==> src/rtl/accesscode_corr.sv <==
// Access-code correlator: slides a 64-bit window over rxbit, flags a sync hit,
// then checks the 4-bit alternating trailer that follows the sync word.
module accesscode_corr (
  input  logic        clk_6M,
  input  logic        rst,
  input  logic        p_1us,
  input  logic        rxbit,
  input  logic        corr_en,
  input  logic [1:0]  sync_sel,
  input  logic [63:0] regi_syncword_CAC,
  input  logic [63:0] regi_syncword_DAC,
  input  logic [63:0] regi_syncword_GIAC,
  input  logic [63:0] regi_syncword_DIAC,
  input  logic [6:0]  regi_corr_th,
  input  logic [9:0]  regi_search_win,
  output logic        rx_trailer_st_p,
  output logic        rxCAC,
  output logic        sync_miss_p,
  output logic        trailer_done_p,
  output logic        trailer_ok,
  output logic [6:0]  corr_matches
);

  typedef enum logic [1:0] {
    IDLE, SEARCH, TRAILER, DONE
  } state_t;

  state_t      state, state_n;
  logic        en_d, p_d;
  logic [63:0] sr, word, diff;
  logic [6:0]  fill, match;
  logic [9:0]  wcnt;
  logic [2:0]  tcnt;
  logic        terr, exp_b;
  logic        start, hit, miss, tdone;

  always_comb begin
    word = regi_syncword_CAC;
    unique case (sync_sel)
      2'd0: word = regi_syncword_CAC;
      2'd1: word = regi_syncword_DAC;
      2'd2: word = regi_syncword_GIAC;
      2'd3: word = regi_syncword_DIAC;
    endcase
  end

  assign diff = sr ^ word;

  always_comb begin
    match = '0;
    for (int i = 0; i < 64; i++)
      match = match + {6'd0, ~diff[i]};
  end

  // Trailer alternates, starting with the inverse of the sync MSB
  assign exp_b = ~word[63] ^ tcnt[0];

  always_comb begin
    state_n = state;
    start   = 1'b0;
    hit     = 1'b0;
    miss    = 1'b0;
    tdone   = 1'b0;
    if (!corr_en) begin
      state_n = IDLE;
    end else begin
      case (state)
        IDLE: if (!en_d) begin
          start   = 1'b1;
          state_n = SEARCH;
        end
        SEARCH: if (p_d) begin
          if (fill == 7'd64 && match >= regi_corr_th) begin
            hit     = 1'b1;
            state_n = TRAILER;
          end else if (regi_search_win != '0 &&
                       wcnt == regi_search_win) begin
            miss    = 1'b1;
            state_n = DONE;
          end
        end
        TRAILER: if (tcnt == 3'd4) begin
          tdone   = 1'b1;
          state_n = DONE;
        end
        default: ;
      endcase
    end
  end

  always_ff @(posedge clk_6M) begin
    if (rst) state <= IDLE;
    else     state <= state_n;
  end

  always_ff @(posedge clk_6M) begin
    if (rst) begin
      en_d            <= 1'b0;
      p_d             <= 1'b0;
      sr              <= '0;
      fill            <= '0;
      wcnt            <= '0;
      tcnt            <= '0;
      terr            <= 1'b0;
      rx_trailer_st_p <= 1'b0;
      sync_miss_p     <= 1'b0;
      trailer_done_p  <= 1'b0;
      rxCAC           <= 1'b0;
      trailer_ok      <= 1'b0;
      corr_matches    <= '0;
    end else begin
      en_d            <= corr_en;
      p_d             <= p_1us;
      rx_trailer_st_p <= hit;
      sync_miss_p     <= miss;
      trailer_done_p  <= tdone;
      if (start) begin
        sr           <= '0;
        fill         <= '0;
        wcnt         <= '0;
        tcnt         <= '0;
        terr         <= 1'b0;
        rxCAC        <= 1'b0;
        trailer_ok   <= 1'b0;
        corr_matches <= '0;
      end
      if (p_1us && (state == SEARCH || state == TRAILER))
        sr <= {rxbit, sr[63:1]};
      if (p_1us && state == SEARCH) begin
        if (fill != 7'd64) fill <= fill + 7'd1;
        wcnt <= wcnt + 10'd1;
      end
      if (p_1us && state == TRAILER && tcnt != 3'd4) begin
        tcnt <= tcnt + 3'd1;
        if (rxbit != exp_b) terr <= 1'b1;
      end
      if (hit) begin
        corr_matches <= match;
        rxCAC        <= (sync_sel == 2'd0);
      end
      if (tdone) trailer_ok <= ~terr;
    end
  end

endmodule

==> config.mk <==
export PLATFORM = asap7
export DESIGN_NAME = accesscode_corr
export DESIGN_NICKNAME = d
export VERILOG_FILES = /design/src/rtl/accesscode_corr.sv
export SDC_FILE = /design/constraint.sdc
export NUM_CORES = 1
export LEC_CHECK = 0
export ABC_AREA = 0
export BUFFER_PORTS_ARGS = -buffer_cell BUFx3_ASAP7_75t_R
export CORE_ASPECT_RATIO = 2
export CORE_MARGIN = 1.5
export CORE_UTILIZATION = 55
export CORNER = BC
export CTS_BUF_LIST = BUFx8_ASAP7_75t_R
export CTS_CLUSTER_DIAMETER = 15
export DETAILED_ROUTE_END_ITERATION = 8
export GPL_TIMING_DRIVEN = 0
export PLACE_DENSITY = 0.83
export RECOVER_POWER = 25
export SLEW_MARGIN = 20
export SYNTH_ARGS = -nofsm -noshare
export SYNTH_HDL_FRONTEND = slang
export SYNTH_SLANG_ARGS = --single-unit
==> constraint.sdc <==
# times in ps, capacitances in fF
create_clock -name clk_6M -period 2280 [get_ports clk_6M]
set_clock_uncertainty 10 [all_clocks]
set_input_delay 456 -clock clk_6M [delete_from_list [all_inputs] [get_ports clk_6M]]
set_output_delay 456 -clock clk_6M [all_outputs]
set_load 1 [all_outputs]
=== Word level (Yosys, flattened, before mapping) ===
Cells that the tools add are included.

* Input port bits: 280
* Register bits: 101

* Equal/unequal tests: 15
* Mux-type cells: 35
* $lt $le $gt $ge: 1
* Bitwise logic cells: 71
* Add/subtract/negate cells: 66
* Reduce and logical (&&, ||, !) cells: 19

{| class="wikitable"
|+ Operator list
! operator !! count
|-
| $add A7 B1 Y7 || 57
|-
| $pmux W64 S4 || 1
|-
| $mux W64 || 2
|-
| $not A1 Y1 || 69
|-
| $xor A64 B64 Y64 || 1
|-
| $mux W7 || 5
|-
| $mux W10 || 2
|-
| $mux W1 || 17
|-
| $add A10 B1 Y10 const B || 1
|-
| $eq A10 B10 Y1 || 1
|-
| $mux W2 || 5
|-
| $reduce_bool A10 Y1 || 1
|-
| $reduce_bool A2 Y1 || 5
|-
| $add A6 B1 Y7 || 1
|-
| $add A7 B1 Y7 const B || 1
|-
| $eq A7 B7 Y1 const B || 1
|-
| $ge A7 B7 Y1 || 1
|-
| $ne A7 B7 Y1 const B || 1
|-
| $add A5 B1 Y6 || 1
|-
| $eq A2 B2 Y1 const B || 3
|-
| $logic_and A1 B1 Y1 || 6
|-
| $mux W3 || 2
|-
| $ne A2 B2 Y1 const B || 3
|-
| $ne A3 B3 Y1 const B || 2
|-
| 16 further kinds || 18
|}

=== Depth between registers and ports, before layout ===
* Depth after elaboration: 74
* Depth in mapped cells: 39
* Mapped depth without buffers: 33

=== Worst setup path after synthesis ===
No wires, ideal clock.

* Path kind: input to register
* Start point: input sync_sel[1]
* End point: register rxCAC
* Setup slack: 871.7 ps
* Arrival: 1388.2 ps
* Cell stages on the path: 37
* Setup time: 10.1 ps
* Buffers on the path: 5
* Data required time: 2259.9 ps
* Path through: BUFx6f BUFx2 INVx1 BUFx2 OAI21x1 AO21x1 XNOR2x2 FAx1 FAx1 INVx1 FAx1 INVx1 FAx1 INVx1 FAx1 INVx1 FAx1 INVx1 FAx1 FAx1 INVx1 AND3x1 NAND2x1 AND4x1 BUFx6f FAx1 XOR2x2 XNOR2x2 NOR2x1 AO221x1 AND3x1 OR5x1 AO21x1 AO32x2 AND3x1 BUFx6f AO33x2

* Cells in the longest elaborated chain, start to end: 74
* Elaborated cells between the ends (all ways): 141
* Those cells by class: 63 x add/sub; 1 x order compare; 3 x eq/ne; 6 x mux; 65 x bitwise; 3 x reduce/logical

{| class="wikitable"
|+ Ends and longest elaborated chain
! element !! line !! RTL
|-
| start: declaration || 9 || <nowiki>input logic [1:0] sync_sel,</nowiki>
|-
| $eq A2 B2 Y1 (tied with other cells) || 39 || <nowiki>unique case (sync_sel)</nowiki>
|-
| $pmux W64 S4 || 39 ||
|-
| $xor A64 B64 Y64 || 47 || <nowiki>assign diff = sr ^ word;</nowiki>
|-
| $not A1 Y1 || 52 || <nowiki>match = match + {6'd0, ~diff[i]};</nowiki>
|-
| $add A1 B1 Y2 || 52 ||
|-
| $add A2 B1 Y3 || 52 ||
|-
| $add A3 B1 Y4 || 52 ||
|-
| $add A4 B1 Y5 || 52 ||
|-
| [2 not listed] || - ||
|-
| $add A7 B1 Y7 (57 in series) || 52 ||
|-
| $ge A7 B7 Y1 || 73 || <nowiki>if (fill == 7'd64 && match >= regi_corr_th) begin</nowiki>
|-
| $logic_and A1 B1 Y1 || 73 ||
|-
| $mux W1 || 73 ||
|-
| $mux W1 || 72 || <nowiki>SEARCH: if (p_d) begin</nowiki>
|-
| $mux W1 || 67 || <nowiki>case (state)</nowiki>
|-
| $mux W1 || 64 || <nowiki>if (!corr_en) begin</nowiki>
|-
| $mux W1 or $reduce_bool A2 Y1 (tied branches) || - ||
|-
| end signal: assignment || 139 || <nowiki>rxCAC <= (sync_sel == 2'd0);</nowiki>
|-
| end: declaration || 17 || <nowiki>output logic rxCAC,</nowiki>
|}

Several ways; a longest one is shown, not always the timed one.
A chain may end at the register's enable or synchronous reset.

=== Final worst setup path ===
Same ends and word-level chain as after synthesis.

==> results list <==
- Setup repair after global routing left no endpoint under its margin.
* Number of gates given a new drive strength after cts: 0
* Reg2Reg Capture Point: rxCAC
* Core area: 253 sq um
* Library cell appearing most often on the critical path: FAx1
* Top library cells by usage in the layout, fill and taps aside: 289 x BUFx3, 167 x INVx1, 101 x DFFHQNx1
- Dividing the detail-routed wire length by the instance count gives 2.32 microns.
- Average size of a mapped cell: 0.114 sq um
- Hold Crit Class: register to register
- Crit Path Max Fanout: 10
- Clock-pin slew was measured on the worst setup and hold paths at 15 ps.
* DR DRC count: 0
- Data on the critical path is required at its endpoint by 2311 ps.
- Layout area overhead: 23.1%
* Hold Violations, Final: 0
- During I/O placement, the number of pins put on the boundary was 292.
- The die is 25.6 microns tall.
- Depth of the worst register-to-register path: 31
- Reg2reg start: sr[3]
- All-Layer GR Usage: 0.128
- Post-CTS Setup Repair Bufs: 0
- STA puts the critical path data arrival time at 1498 ps.
* Total wire length: 3960 microns
- Once detailed placement completed, the half-perimeter wirelength came to 3430 microns.
* Port buffer count: 289
* Detail Route Antenna Nets: 0
* Syn Std Cell Area: 141 sq um
- At the end of the flow, the number of nets in the layout was 1870.
* Clock root cell: BUFx8
- Setup total negative slack on the finished layout was measured at 0 ps.
- The worst hold path was traced through 2 stages.
- Simple-gate share of the synthesized area: 0.255
- Global-route wire length before repair: 5990 microns
- Entering global routing, the biggest net connects 19 pins.
- Hold timing on the final database bottoms out at a slack of 36.2 ps.
- Initial Util: 0.557
* Final worst path period need: 1467 ps
- Of the total synthesized cell area, the portion taken by XOR and XNOR cells is 0.0990.
- The H-tree was split into 3 levels.
- Gate count after technology mapping: 1237
* Number of buffers on the longest clock path: 2
- For this run, the register share of the synthesized area comes to 0.209.
- STA classifies the critical path endpoint as a register.
- Timing-limited maximum frequency: 682 MHz
* Final worst-path cycle share: 0.643
- First-iteration detailed-routing DRC count: 303
* Number of distinct library cell variants in the gate-level netlist after synthesis: 37
- After clock tree synthesis, the flow added hold-fix buffers numbering 0.
- Of the cells placed in the final design, the portion with a size suffix greater than 1 is 0.475.
- Combinational family with the most area after synthesis: compound AO/OA/AOI/OAI gates
- Area of the multi-input gates: 97.6 sq um
- Post-synth net total: 1570
- GP Congestion: 0.602
* Yosys warning count: 1
* Post-synthesis sequential element count: 101
* Hold path startpoint: corr_matches[4]
- On the worst path, the slowest cell contributes a delay of 86 ps.
- The final number of max-transition violations was 0.
* Final-report setup violation count: 0
- Result of the run: finished, final reports clean
* Via count of the first global-routing pass: 11900
- In this run the register-to-register setup slack is 1356 ps.
* Category of the critical setup timing path: input port to register
- Number of rows in the core area: 83
* Max_slew headroom: 0.595
* Remaining global-route overflow: 0
- Crit-path slowest cell: FAx1
* Total via count in the routed design: 11800
* Max-cap violation count: 0
- For hold timing, the worst endpoint is corr_matches[4].
- The sequential cells in the finished layout cover a total of 29.5 sq um.
- Type of element launching the critical path: input port
- Number of detailed-routing iterations run before antenna repair: 5
- Clock tree synthesis inserted a total of 9 buffers.
* N_diodes: 0
* Fin cells: 1708
* Clock tree from TritonCTS: done
* Count of clock tree sinks: 101
- Routed vias/inst: 6.92
- Total Die Area: 367 sq um
- The die is 14.3 microns wide.
- At the pin with the least slew margin, the transition time is 130 ps.
- Synthesized-area fraction occupied by ao, oa, aoi and oai cells: 0.259
- Fill cells in the final layout number 1437.
- Leaving out fill and tap cells, the most frequent cell in the layout is BUFx3.
- Of the total synthesized cell area, the portion taken by full adders, half adders and majority gates is 0.0796.
- Counting tap cells, the placed design contains a total of 1692 instances.
* Latest clock arrival within the worst-skew pair: 46 ps
worst max path at each step:
| stage | start | endpoint | slack [ps] | cells past startpoint |
|---|---|---|---|---|
| 2_1_floorplan | sync_sel[1] | rxCAC | 872 | 37 |
| 3_3_place_gp | sync_sel[1] | rxCAC | 777 | 37 |
| 3_5_place_dp | sync_sel[1] | rxCAC | 769 | 37 |
| 4_1_cts | sync_sel[1] | rxCAC | 814 | 37 |
| 5_1_grt | sync_sel[1] | rxCAC | 770 | 37 |
| 6_report | sync_sel[1] | rxCAC | 813 | 37 |
critical path: cells and delay by family:
family	cells	cell delay, ps
adders and majority gates	9	422
buffers and inverters	12	251
AOI/OAI and AO/OA	6	137
and+or+nand+nor	7	122
xor gates and xnor gates	3	90
routing by layer:
layer,vias up,global-route usage,wire (microns)
M4,195,0.0503,461
M1,4578,-,-
M6,0,0,0
M2,6215,0.210,1060
M3,836,0.297,2120
M5,0,0.0618,323
M7,-,0,0
flip-flops by register name, indices dropped and copies added (netlist names), 2 cells and up:
name / count
fill: 7
corr_matches: 7
wcnt: 10
sr: 64
tcnt: 3
state: 2
cells in the mapped netlist:
cell      instances  area (sq um)
AND3x1           21          1.84
NAND2x2           2         0.292
OAI22x1           1         0.146
NAND2x1          90          7.87
FAx1             53          10.8
INVx1           167          7.30
NOR2x1           77          6.74
AND4x1           13          1.33
XOR2x2           38          6.09
XNOR2x2          49          7.86
AOI221x1          1         0.204
BUFx4f            2         0.233
BUFx2            80          5.83
OR4x1            11          1.12
AOI21x1          17          1.98
NOR3x1            1         0.160
BUFx3             1        0.0875
AND5x1            8         0.933
MAJx2             3         0.394
OR4x2             1         0.117
OR2x2            78          6.82
AO221x1           3         0.437
AOI211x1          1         0.175
OAI21x1          74          8.63
AO32x1            4         0.467
AO32x2            1         0.131
AND2x2           15          1.31
OA211x2          72          8.40
OA31x2            1         0.219
AO33x2            1         0.146
AO31x2            1         0.233
OR5x1             1         0.117
AO21x1           83          7.26
OR3x1            83          7.26
DFFHQNx1        101          29.5
OA21x2           79          8.06
BUFx6f            3         0.437
metrics by stage:
step / worst slack, ps / area (sq um) / utilization
after global routing: 770 / 173 / 0.686
final: 813 / 173 / 0.686
after CTS: 814 / 174 / 0.686
after detailed placement: 769 / 171 / 0.676
after floorplan: 872 / 141 / -
after global placement: 777 / 171 / 0.676
kinds of logic after synthesis:
family / count (synthesis)
AND/OR/NAND/NOR: 401
AO/OA/AOI/OAI: 339
buffers and inverters: 253
flip-flops: 101
XOR/XNOR: 87
adder cells (fa/ha/maj): 56
area by class of cell:
type                       count  area share
buffer                        86      0.0380
inverter                     167      0.0421
clock buffer                   9     0.00908
sequential                   101       0.170
multi-input combinational    883       0.562
clock inverter                 7     0.00513
tap                          166      0.0279
timing repair buffer         289       0.146
Power is left out: the tool's default activity adds up to more than one toggle a clock period on the data nets, which glitch-free logic cannot reach.
